===== config.mk =====
export PLATFORM = ihp-sg13g2
export DESIGN_NAME = bin2bcd_seq
export DESIGN_NICKNAME = d
export VERILOG_FILES = /design/src/rtl/bin2bcd_seq.sv
export SDC_FILE = /design/constraint.sdc
export NUM_CORES = 1
export LEC_CHECK = 0
export BUFFER_PORTS_ARGS = -buffer_cell sg13g2_buf_2
export CORE_ASPECT_RATIO = 1.1
export CORE_MARGIN = 20
export CORE_UTILIZATION = 50
export DETAILED_ROUTE_END_ITERATION = 6
export PLACE_DENSITY = 0.85
export SLEW_MARGIN = 20
export SYNTH_ARGS = -nofsm -noshare
export SYNTH_HDL_FRONTEND = slang
export SYNTH_SLANG_ARGS = --single-unit

===== constraint.sdc =====
create_clock -name clk -period 1.5 [get_ports clk]
set_clock_uncertainty 0.1 [all_clocks]
set_input_delay 0.3 -clock clk [delete_from_list [all_inputs] [get_ports clk]]
set_output_delay 0.3 -clock clk [all_outputs]
set_load 0.005 [all_outputs]

===== src/rtl/bin2bcd_seq.sv =====
// Sequential double-dabble binary-to-BCD converter with start/busy/done handshake.
// Define BIN2BCD_OVF_EN to build the overflow accumulator; otherwise ovf is tied low.
module bin2bcd_seq #(
  parameter int unsigned WIDTH  = 6,
  parameter int unsigned DIGITS = 2
) (
  input  logic                  clk,
  input  logic                  rst,
  input  logic                  start,
  input  logic [WIDTH-1:0]      bin_in,
  output logic                  busy,
  output logic                  done,
  output logic [4*DIGITS-1:0]   bcd_out,
  output logic                  ovf
);

  localparam int unsigned BW = 4 * DIGITS;
  localparam int unsigned CW = $clog2(WIDTH + 1);

  typedef enum logic [0:0] {
    IDLE  = 1'b0,
    SHIFT = 1'b1
  } state_t;

  state_t            state_q, state_d;
  logic [BW-1:0]     work_q, work_d;
  logic [WIDTH-1:0]  oper_q, oper_d;
  logic [CW-1:0]     cnt_q, cnt_d;
  logic [BW-1:0]     bcd_q, bcd_d;
  logic              busy_q, busy_d;
  logic              done_q, done_d;
  logic [BW-1:0]     adj_c;
  logic [BW-1:0]     work_shift_c;

`ifdef BIN2BCD_OVF_EN
  logic acc_q, acc_d;
  logic ovf_q, ovf_d;
  logic out_bit_c;
`endif

  // Add-3 correction on every digit, all evaluated from pre-shift values
  always_comb begin
    adj_c = work_q;
    for (int d = 0; d < int'(DIGITS); d++) begin
      if (work_q[4*d +: 4] >= 4'd5) begin
        adj_c[4*d +: 4] = work_q[4*d +: 4] + 4'd3;
      end
    end
  end

  assign work_shift_c = {adj_c[BW-2:0], oper_q[WIDTH-1]};
`ifdef BIN2BCD_OVF_EN
  assign out_bit_c = adj_c[BW-1];
`endif

  always_ff @(posedge clk) begin
    if (rst) begin
      state_q <= IDLE;
      work_q  <= '0;
      oper_q  <= '0;
      cnt_q   <= '0;
      bcd_q   <= '0;
      busy_q  <= 1'b0;
      done_q  <= 1'b0;
`ifdef BIN2BCD_OVF_EN
      acc_q   <= 1'b0;
      ovf_q   <= 1'b0;
`endif
    end else begin
      state_q <= state_d;
      work_q  <= work_d;
      oper_q  <= oper_d;
      cnt_q   <= cnt_d;
      bcd_q   <= bcd_d;
      busy_q  <= busy_d;
      done_q  <= done_d;
`ifdef BIN2BCD_OVF_EN
      acc_q   <= acc_d;
      ovf_q   <= ovf_d;
`endif
    end
  end

  // Next-state and registered-output logic
  always_comb begin
    state_d = state_q;
    work_d  = work_q;
    oper_d  = oper_q;
    cnt_d   = cnt_q;
    bcd_d   = bcd_q;
    busy_d  = 1'b0;
    done_d  = 1'b0;
`ifdef BIN2BCD_OVF_EN
    acc_d   = acc_q;
    ovf_d   = ovf_q;
`endif
    case (state_q)
      IDLE: begin
        if (start) begin
          oper_d  = bin_in;
          work_d  = '0;
          cnt_d   = CW'(WIDTH);
          busy_d  = 1'b1;
          state_d = SHIFT;
`ifdef BIN2BCD_OVF_EN
          acc_d   = 1'b0;
`endif
        end
      end
      SHIFT: begin
        work_d = work_shift_c;
        oper_d = oper_q << 1;
        cnt_d  = cnt_q - CW'(1);
`ifdef BIN2BCD_OVF_EN
        acc_d  = acc_q | out_bit_c;
`endif
        if (cnt_q == CW'(1)) begin
          bcd_d   = work_shift_c;
          done_d  = 1'b1;
          state_d = IDLE;
`ifdef BIN2BCD_OVF_EN
          ovf_d   = acc_q | out_bit_c;
`endif
        end else begin
          busy_d = 1'b1;
        end
      end
      default: begin
        state_d = IDLE;
      end
    endcase
  end

  assign busy    = busy_q;
  assign done    = done_q;
  assign bcd_out = bcd_q;
`ifdef BIN2BCD_OVF_EN
  assign ovf     = ovf_q;
`else
  assign ovf     = 1'b0;
`endif

endmodule


======== Yosys cells after proc, flatten, opt, wreduce, memory -nomap -nowiden ========
Cells that the tools add are included.
cells by class
  bitwise logic cells ..................... 1
  equality and inequality tests ........... 2
  reductions and logical operators ........ 2
  multiplexer cells ....................... 12
  magnitude comparators ................... 2
  add/subtract/negate cells ............... 3
operator list
  kind                 number
  $pmux 8 s2           1
  $pmux 6 s2           1
  $ge 4x3->1 const B   2
  $mux 8               1
  $mux 3               2
  $mux 6               1
  $pmux 3 s2           1
  $add 4x2->4 const B  1
  $mux 4               1
  $add 3x2->3 const B  1
  $eq 3x1->1 const B   1
  $mux 1               3
  $sub 3x1->3 const B  1
  $ne 2x2->1 const B   1
  $pmux 1 s2           1
  $reduce_and 2->1     1
  $reduce_or 2->1      1
  $not 1->1            1
storage, ports and cells
  bits of input ports ..................... 9
  logic and storage cells ................. 28
  register bits after elaboration ......... 27

======== Depth between registers and ports, before layout ========
Gate-level depths: netlist of the first run.
  word-level depth ........................ 3
  gate-level depth with buffers ........... 5
  depth with buffers taken out ............ 4

======== Worst setup path after synthesis of the first run ========
No wires, ideal clock.
  kind .................................... input -> register
  from .................................... input port start
  to ...................................... register cnt_q[2]
  setup time .............................. 0.122 ns
  required time ........................... 1.278 ns
  stages on the path ...................... 5
  arrival time ............................ 0.687 ns
  path buffers ............................ 1
  path slack .............................. 0.590 ns
  cells stage by stage .................... buf_8 > nor2_2 > nand2b_1 > o21ai_1 > nor2b_1
on the way
  cells in the longest elaborated chain, start to end .. 1
ends and longest elaborated chain
  element               RTL line  source
  start, declared       9         input logic start,
  $ne 2x2->1 (no line)  --
  end signal, assigned  73        cnt_q <= cnt_d;
  end, declared         28        logic [CW-1:0] cnt_q, cnt_d;
Every way passes these cells.
A chain may end at the register's enable or synchronous reset.

======== Worst setup path in the final report of the first run ========
  from .................................... register busy_q (netlist: busy)
  to ...................................... output port busy
RTL lines
  element                 RTL line  source
  start, declared         30        logic busy_q, busy_d;
  start signal, assigned  75        busy_q <= busy_d;
  end, declared           11        output logic busy,
No word-level cell between the ends.

==> run summary, run 1 <==
## Global routing
- 1105 — vias in the first global route
- 0 — GR Overflow Total
- 14.5% — Metal2 Usage GRT
- 5.28% — total global routing track utilization
- 0 — antenna violations before repair
- 7.16% — GR Util Metal3
- 0.405% — global routing Metal4 resource utilization
- Metal2 — most heavily used metal layer in global routing
- 6830 um — global-route wire length before repair
- 9 — largest net degree at the start of global routing

## Routing
- 99 — count of routing violations after the opening detailed-route iteration
- 21.1 um — Routed wire per std cell
- 1099 — via count
- 4 — first-pass iteration count of the detailed router
- 0 — remaining routing DRC violations
- 4180 um — wire length after detailed routing
- 0 — ANT nets after route
- 5.55 — number of vias per cell after detailed routing

## Die
- 12200 um^2 — Die ar.
- 114 um — height of the chip
- 54.6% — initial cell density of the core
- 4540 um^2 — core area
- 18 — Cell Rows
- 107 um — horizontal die dimension
- 0 — well tap count
- 20 — I/O pin count

## STA
- 0.219 ns — actual transition at the worst max-transition pin
- 0 — pins over their slew limit
- 0 ns — TNS Setup
- 91.3% — slew margin rel.
- 0.862 GHz — Fmax
- 1.16 ns — min Tclk post-route
- 0 — final setup fails
- 77.3% — period utilisation layout
- no — setup repair after global routing missed its margin
- 0 — pins over their fanout limit
- 0 — Hold Vio Cnt, Final

## Logic synthesis
- 3.66% — portion of netlist area occupied by mux cells
- 53.4% — area share of the largest cell type after synthesis
- dfrbpq_1 (53%), nand2_1 (5.9%), a21oi_1 (5.5%) — top cells by area, synth
- 28 — count of cell types in the netlist
- 24.8% — post-synthesis simple-gate area fraction
- dfrbpq_1 — top_reg_cell synth
- simple AND/OR/NAND/NOR gates — dominant combinational cell family by area after synthesis
- dfrbpq_1 — largest area contributor in the netlist
- 0.586% — xor and xnor area share after synthesis
- 17.0 um^2 — Post-Synthesis Mean Instance Area
- 53.4% — proportion of synthesized chip area in sequential cells
- 12.2% — synthesized-area fraction occupied by ao, oa, aoi and oai cells
- 27 — FF+latch count, synth
- 2480 um^2 — Post-Synthesis Cell Area
- 1 — Ys Warns
- 146 — Post-Synthesis Cells

## Clock tree
- 2 — worst-case clock buffer depth
- 5 — total clock buffers created by CTS
- buf_2 — Root Driver
- 0 — number of hold-repair buffers added at the cts stage
- 0 — Post-CTS Setup Inserts
- 27 — sinks on the clock net
- built — TritonCTS clock tree
- 0 — number of gates given a new drive strength after cts
- 0.21 ns — clock insertion delay at the later pin of the skew report
- 2 — H-tree lvl count
- 0.08 ns — clock slew at reported path FFs

## Place
- 0.504 — placer congestion estimate
- 3320 um — dpl hpwl
- 2810 um^2 — cell area reported after detailed placement
- 18 — buffers added on ports

## Finish
- 239 — number of fill cells in the layout
- 15.5% — synth-to-layout area growth
- 15.2% — share of final-layout standard cells stronger than drive strength 1
- 208 — net total in the final layout
- 0 — Antenna Cells
- 2860 um^2 — final instance area

## Setup path
- register to primary output — critical setup path kind
- register — kind of launch point of the worst setup path
- 1.10 ns — required time worst endpoint
- buf_1, buf_2 — list of cells traversed by the critical path
- 0.26 ns — largest stage delay on the critical path
- 6 — CP max FO
- 0.76 ns — arrival time of the worst setup path
- primary output — element type at the critical path end
- dfrbpq_1 — Critical Path Slowest Stage Cell

## Job
- 0 — max-cap viol count

## Power
- 2.51 mV — maximum resistive drop on vdd
- 116 nW — Leakage
- 467 nW/um^2 — power density over the cells

## Hold path
- input pin to register — worst min-delay path category

## Run status
- finished, final reports clean — status

## worst paths after layout
kind	from	end	slack, ns	depth (start not counted)
setup / recovery	busy	busy	0.34	2
setup reg to reg	busy	bcd_out[2]	0.40	5
hold / removal	rst	bcd_out[7]	0.15	2
hold reg to reg	bcd_out[1]	bcd_out[1]	0.21	2
## synthesized netlist by cell type, types with 4 or more instances
cell type  count
a21oi_1       15
a221oi_1       6
a22oi_1        4
and2_1         4
dfrbpq_1      27
mux2_1         5
nand2_1       20
nand2b_1       4
nor2_1        17
nor3_1        11
nor3_2         4
o21ai_1        4
## per-stage QoR
step                hold WS (ns)  power, mW  setup slack, ns  util [%]  instances
floorplan                  0.173       1.11            0.590         -        172
global placement           0.189       1.13            0.475      61.9        192
detailed placement         0.193       1.14            0.435      61.9        192
CTS                        0.150       1.34            0.334      63.0        198
global route               0.145       1.38            0.283      63.0        198
finish                     0.153       1.33            0.340      63.0        198
## state kept, by name (all words and copies together), names as in the netlist
signal	flops
oper_q	6
busy	1
done	1
work_q	8
bcd_out	8
cnt_q	3
## metal layers
layer / wire length [um] / part of all wire [%]
Metal4: 105 / 2.5
Metal2: 2390 / 57
Metal5: 0 / 0
Metal3: 1690 / 40
## report_power, final
group	switching [mW]	internal (mW)
clock network	0.145	0.0692
logic	0.0592	0.0423
registers	0.0187	0.999
total	0.223	1.11
## placed cells by master, fill, tap and decap left out, types with 2 or more instances in the layout
cell / n
nor2_1: 17
buf_1: 10
or2_1: 2
nor3_1: 11
inv_1: 4
nand2_1: 20
nor3_2: 4
nand2b_1: 4
mux2_1: 5
and3_1: 3
tiehi: 27
and2_1: 4
a22oi_1: 4
buf_2: 23
o21ai_1: 4
dfrbpq_1: 27
a21oi_1: 15
a221oi_1: 6
## final cells by class
type / count / area (um^2) / share of cell area, %
Sequential cell: 27 / 1320 / 46.3
Multi-Input combinational cell: 105 / 1020 / 35.8
Timing Repair Buffer: 28 / 236 / 8.25
Tie cell: 28 / 203 / 7.11
Clock buffer: 5 / 45.4 / 1.59
Inverter: 4 / 23.6 / 0.825
Clock inverter: 1 / 5.44 / 0.190
## logic make-up after synthesis
family          after synthesis
mux                           5
buf+inv                      12
simple gates                 70
flops                        27
xor+xnor                      1
compound gates               29
other cells                   2
## critical path, delay by kind of cell (launching register included)
kind | cells | cell delay [ns]
buffers and inverters | 2 | 0.28
DFF | 1 | 0.26
Note: power is estimated with default switching activity, not from simulation.
==> run 2, diff against run 1 <==
PLACE_DENSITY = 0.87   (was 0.85)
clock period = 0.9 ns   (was 1.5 ns; I/O delays follow)
==> run summary, run 2 (synthesis gave the netlist of run 1 again) <==
## Setup path
- 7 — CP max FO, +1
- register — element type at the critical path end
- register — kind of launch point of the worst setup path
- 5 — path depth of the worst reg2reg path, unchanged
- register to register — critical setup path kind
- 0.93 ns — arrival time of the worst setup path, +0.17 ns
- 0.90 ns — required time worst endpoint, -0.20 ns

## Die
- 4540 um^2 — core area, unchanged
- 12200 um^2 — Die ar., unchanged
- 0 — well tap count, unchanged
- 18 — Cell Rows, unchanged
- 107 um — horizontal die dimension, unchanged
- 114 um — height of the chip, unchanged
- 20 — I/O pin count, unchanged
- 54.6% — initial cell density of the core, unchanged

## Global routing
- 0 — antenna violations before repair, unchanged
- 0 — GR Overflow Total, unchanged
- 9 — largest net degree at the start of global routing, unchanged
- 1259 — vias in the first global route, +14%
- 6.04% — total global routing track utilization, +0.76 points
- 7820 um — global-route wire length before repair, +14%

## Place
- 2950 um^2 — cell area reported after detailed placement, +5.2%
- 206 — number of cells in the design after placement, +7.3%
- 3460 um — dpl hpwl, +4.4%
- 18 — buffers added on ports, unchanged
- 0.498 — placer congestion estimate, -1.0%

## Finish
- 234 — net total in the final layout, +13%
- buf_2 (33), tiehi (27), buf_1 (21) — top library cells by usage in the layout, fill and taps aside
- 70.7% — final cell utilization of the core, +7.7 points
- 29.6% — synth-to-layout area growth
- 28.6% — share of final-layout standard cells stronger than drive strength 1, +13 points
- 3210 um^2 — final instance area, +12%
- 0 — Antenna Cells, unchanged
- buf_2 — most common cell after layout, fill and taps aside
- 224 — Non-Filler Instances, +13%

## STA
- 12 — final setup fails, +12
- 103% — period utilisation layout
- 0 — pins over their slew limit, unchanged
- 0.929 ns — min Tclk post-route
- yes — setup repair after global routing missed its margin
- 92.7% — slew margin rel., +1.5 points
- 1.08 GHz — Fmax
- 0 — Hold Vio Cnt, Final, unchanged
- -0.0286 ns — PnR worst setup slack, -0.369 ns
- 0 — pins over their fanout limit, unchanged
- 0.182 ns — actual transition at the worst max-transition pin, -0.0370 ns

## Routing
- 23.1 um — Routed wire per std cell, +9.3%
- 1910 um — Metal3 wire length, +13%
- 4 — first-pass iteration count of the detailed router, unchanged
- 1294 — via count, +18%
- 0 — remaining routing DRC violations, unchanged
- 2860 um — wl on Metal2, +20%
- 114 — count of routing violations after the opening detailed-route iteration, +15%
- 5170 um — wire length after detailed routing, +24%
- 5.78 — number of vias per cell after detailed routing, +4.1%
- 399 um — routed length on Metal4, +280%
- 0 — ANT nets after route, unchanged
- Metal4 — highest routed layer

## Job
- 0 — max-cap viol count, unchanged

## Power
- 17.4% — proportion of total power due to net switching, +0.72 points
- 10.8% — combinational group share of total power, +3.2 points
- 15.4% — clock network power share, -0.7 points
- 102 nW — Leakage, -13%
- 10.2 mV — maximum resistive drop on vdd, +310%
- 2.30 mW — Total Power Consumption, +73%
- 717 nW/um^2 — power density over the cells, +54%
- 73.7% — share of total power in sequential cells, -2.6 points
- 1.90 mW — P_int, +71%
- 0.401 mW — reported net switching power, +80%

## Run status
- finished with violations — status
- negative setup slack — violated checks

## Hold path
- 2 — Min-Delay Path Depth, unchanged
- input pin to register — worst min-delay path category

## Clock tree
- 5 — total clock buffers created by CTS, unchanged
- 0.22 ns — clock insertion delay at the later pin of the skew report, about the same
- 0.08 ns — clock slew at reported path FFs, about the same
- buf_2 — Root Driver
- 2 — worst-case clock buffer depth, unchanged
- 27 — sinks on the clock net, unchanged
- built — TritonCTS clock tree
- 0 — number of hold-repair buffers added at the cts stage, unchanged
- 2 — H-tree lvl count, unchanged

## run 2: cell count changes in the layout (fill, tap and decap cells not counted), moves of 3 or more
cell      before  now
nor3_2         4    7
buf_2         23   33
nor3_1        11    8
dfrbpq_1      27   19
dfrbpq_2       0    8
buf_8          0    4
buf_1         10   21
## run 2: timing repair
| item | 4_1_cts | 5_1_grt |
|---|---|---|
| gates resized for setup | 7 | 22 |
| pin swaps | 4 | 15 |
| cloned | 0 | 0 |
| hold endpoints to repair | 0 | 0 |
| setup buffers | 6 | 6 |
| setup endpoints to repair | 19 | 20 |
## run 2: worst max-delay path, stage by stage, from the launching register on
cell,delay [ns]
dfrbpq_2,0.22
buf_8,0.09
nor2_2,0.13
buf_2,0.13
a221oi_1,0.08
nor2_1,0.07
## run 2: worst paths after layout
check / startpoint / endpoint / slack, ns
setup / recovery: busy / work_q[7] / -0.03
setup reg to reg: busy / work_q[7] / -0.03
hold / removal: rst / cnt_q[1] / 0.02
hold reg to reg: bcd_out[0] / bcd_out[0] / 0.21
## run 2: through the flow
stage,worst slack [ns],hold slack (ns),TNS [ns]
3_5_place_dp,-0.0243,0.195,-0.0792
2_1_floorplan,0.0219,0.173,0
4_1_cts,-0.0284,0.0153,-0.0554
6_report,-0.0286,0.0206,-0.155
5_1_grt,-0.0848,0.00421,-0.979
3_3_place_gp,0.0150,0.183,0
## run 2: routing by layer
metal / global-route usage (%) / up-vias
Metal1: - / 652
Metal2: 17.1 / 573
Metal3: 7.84 / 69
Metal4: 0.446 / 0
Metal5: 0 / -
## run 2: area by class of cell
type / count / area [um^2]
repair buffers: 54 / 515
fillers: 209 / 1330
clock buffers: 5 / 45.4
inverters: 4 / 23.6
clock inverters: 1 / 5.44
flip-flops and latches: 27 / 1340
tie cells: 28 / 203
multi-input cells: 105 / 1080
## run 2: power by group through the flow
| stage | combinational, mW | sequential [mW] | clock [mW] |
|---|---|---|---|
| after floorplan | 0.127 | 1.72 | 0 |
| after global placement | 0.189 | 1.72 | 0 |
| after detailed placement | 0.199 | 1.73 | 0 |
| after CTS | 0.212 | 1.69 | 0.363 |
| after global routing | 0.271 | 1.70 | 0.412 |
| final | 0.249 | 1.70 | 0.355 |
==> run 3, diff against run 2 <==
PLACE_DENSITY = default   (was 0.87)
PLACE_DENSITY_LB_ADDON = 0.15   (was default)
==> run summary, run 3 (synthesis gave the netlist of run 1 again) <==
## Finish
- 29.5% — synth-to-layout area growth
- 226 — net total in the final layout, -3.4%
- 0 — Antenna Cells, unchanged
- buf_2 — most common cell after layout, fill and taps aside
- 216 — Non-Filler Instances, -3.6%
- 29.2% — share of final-layout standard cells stronger than drive strength 1, +0.60 points
- 70.6% — final cell utilization of the core, -0.080 points
- buf_2 (30), tiehi (27), dfrbpq_1 (20) — top library cells by usage in the layout, fill and taps aside

## Setup path
- 0.91 ns — required time worst endpoint, about the same
- 0.94 ns — arrival time of the worst setup path, about the same
- 0.23 ns — largest stage delay on the critical path, about the same
- register to register — critical setup path kind
- bcd_out[6] — terminus of the critical flop-to-flop path
- busy — origin of the critical flop-to-flop path
- nand2_2, or3_1, buf_2, a221oi_1, nor3_1 — list of cells traversed by the critical path
- 3 — CP max FO, -4
- register — kind of launch point of the worst setup path
- 5 — path depth of the worst reg2reg path, unchanged
- -0.04 ns — register-to-register path setup slack, about the same
- register — element type at the critical path end
- dfrbpq_2 — Critical Path Slowest Stage Cell

## Global routing
- 0 — antenna violations before repair, unchanged
- 0 — GR Overflow Total, unchanged
- 1147 — vias in the first global route, -8.9%
- 5.31% — total global routing track utilization, -0.73 points
- 6930 um — global-route wire length before repair, -11%
- 9 — largest net degree at the start of global routing, unchanged

## Routing
- 5.66 — number of vias per cell after detailed routing, -2.0%
- 186 um — routed length on Metal4, -53%
- 4500 um — wire length after detailed routing, -13%
- 54 — count of routing violations after the opening detailed-route iteration, -53%
- 4 — first-pass iteration count of the detailed router, unchanged
- 20.9 um — Routed wire per std cell, -9.7%
- 0 — ANT nets after route, unchanged
- 1730 um — Metal3 wire length, -9.1%
- 2580 um — wl on Metal2, -9.7%
- 1223 — via count, -5.5%
- 0 — remaining routing DRC violations, unchanged

## Place
- 0.478 — placer congestion estimate, -4.0%
- 18 — buffers added on ports, unchanged
- 3430 um — dpl hpwl, -0.94%
- 204 — number of cells in the design after placement, -0.97%

## Run status
- negative setup slack — violated checks
- finished with violations — status

## Clock tree
- 27 — sinks on the clock net, unchanged
- 2 — worst-case clock buffer depth, unchanged
- buf_2 — Root Driver
- 5 — total clock buffers created by CTS, unchanged
- 0.07 ns — clock slew at reported path FFs, about the same
- 0.21 ns — clock insertion delay at the later pin of the skew report, about the same
- 0 — number of hold-repair buffers added at the cts stage, unchanged
- 2 — H-tree lvl count, unchanged
- built — TritonCTS clock tree

## Die
- 114 um — height of the chip, unchanged
- 18 — Cell Rows, unchanged
- 20 — I/O pin count, unchanged
- 12200 um^2 — Die ar., unchanged
- 0 — well tap count, unchanged
- 54.6% — initial cell density of the core, unchanged
- 107 um — horizontal die dimension, unchanged
- 4540 um^2 — core area, unchanged

## Job
- 0 — max-cap viol count, unchanged

## Hold path
- input pin to register — worst min-delay path category
- 4 — Min-Delay Path Depth, +2
- bin_in[0] — Min-Delay Startpoint
- oper_q[0] — end of the worst hold path

## STA
- 0.190 ns — actual transition at the worst max-transition pin, +0.00832 ns
- 1.07 GHz — Fmax, -0.78%
- 0.936 ns — min Tclk post-route, +0.00731 ns
- -0.0359 ns — PnR worst setup slack, -0.00731 ns
- 92.4% — slew margin rel., -0.33 points
- 0 — Hold Vio Cnt, Final, unchanged
- yes — setup repair after global routing missed its margin
- 0 — pins over their slew limit, unchanged
- 0 — pins over their fanout limit, unchanged
- 104% — period utilisation layout, +0.81 points
- 6 — final setup fails, -6

## Power
- 102 nW — Leakage, -0.27%
- 2.30 mW — Total Power Consumption, -0.11%
- 717 nW/um^2 — power density over the cells, about the same
- 4.68 mV — maximum resistive drop on vdd, -54%

[run 3: cell types whose count changed in the layout (fill, tap and decap cells not counted), moves of 3 or more]
cell,change
buf_1,-7
a21oi_2,+3
a21oi_1,-3
buf_2,-3
[run 3: critical path: cells and delay by family (launching register included)]
kind                   cells  cell delay [ns]
AOI/OAI and AO/OA          1             0.11
buffers and inverters      1             0.09
and+or+nand+nor            3             0.29
DFF                        1             0.23
[run 3: routing by layer]
metal   vias to the layer above  global-route usage, %  share of wire (%)
Metal3                       38                   7.31                 38
Metal2                      544                   14.8                 57
Metal1                      641                      -                  -
Metal4                        0                  0.122                4.1
Metal5                        -                      0                  0
[run 3: cell type report]
| type | instances | area (um^2) |
|---|---|---|
| Tie cell | 28 | 203 |
| Sequential cell | 27 | 1340 |
| Inverter | 4 | 27.2 |
| Timing Repair Buffer | 46 | 506 |
| Clock buffer | 5 | 45.4 |
| Multi-Input combinational cell | 105 | 1080 |
| Clock inverter | 1 | 5.44 |
| Fill cell | 218 | 1330 |
[run 3: worst max-delay path by stage]
stage,from,endpoint,slack [ns]
final,busy,bcd_out[6],-0.04
after global routing,work_q[7],bcd_out[6],-0.11
after CTS,busy,cnt_q[2],-0.005
after detailed placement,busy,cnt_q[2],-0.03
after global placement,work_q[0],work_q[3],0.01
after floorplan,busy,bcd_out[2],0.02
[run 3: per-stage QoR]
stage	setup WS [ns]	hold slack, ns	instance area [um^2]	setup TNS, ns
2_1_floorplan	0.0219	0.173	2670	0
3_3_place_gp	0.0143	0.189	2960	0
3_5_place_dp	-0.0348	0.192	2960	-0.0359
4_1_cts	-0.00456	0.0749	3090	-0.0105
5_1_grt	-0.107	0.0682	3210	-0.948
6_report	-0.0359	0.0835	3210	-0.120
[run 3: where the power goes]
group / switching [mW] / internal (mW)
combinational: 0.123 / 0.123
clock: 0.239 / 0.115
sequential: 0.0284 / 1.67
[run 3: repair_timing]
item	CTS	global route
pin swaps	3	9
hold endpoints to repair	0	0
resized for setup	11	17
setup buffers	4	2
endpoints found under the setup margin	10	18
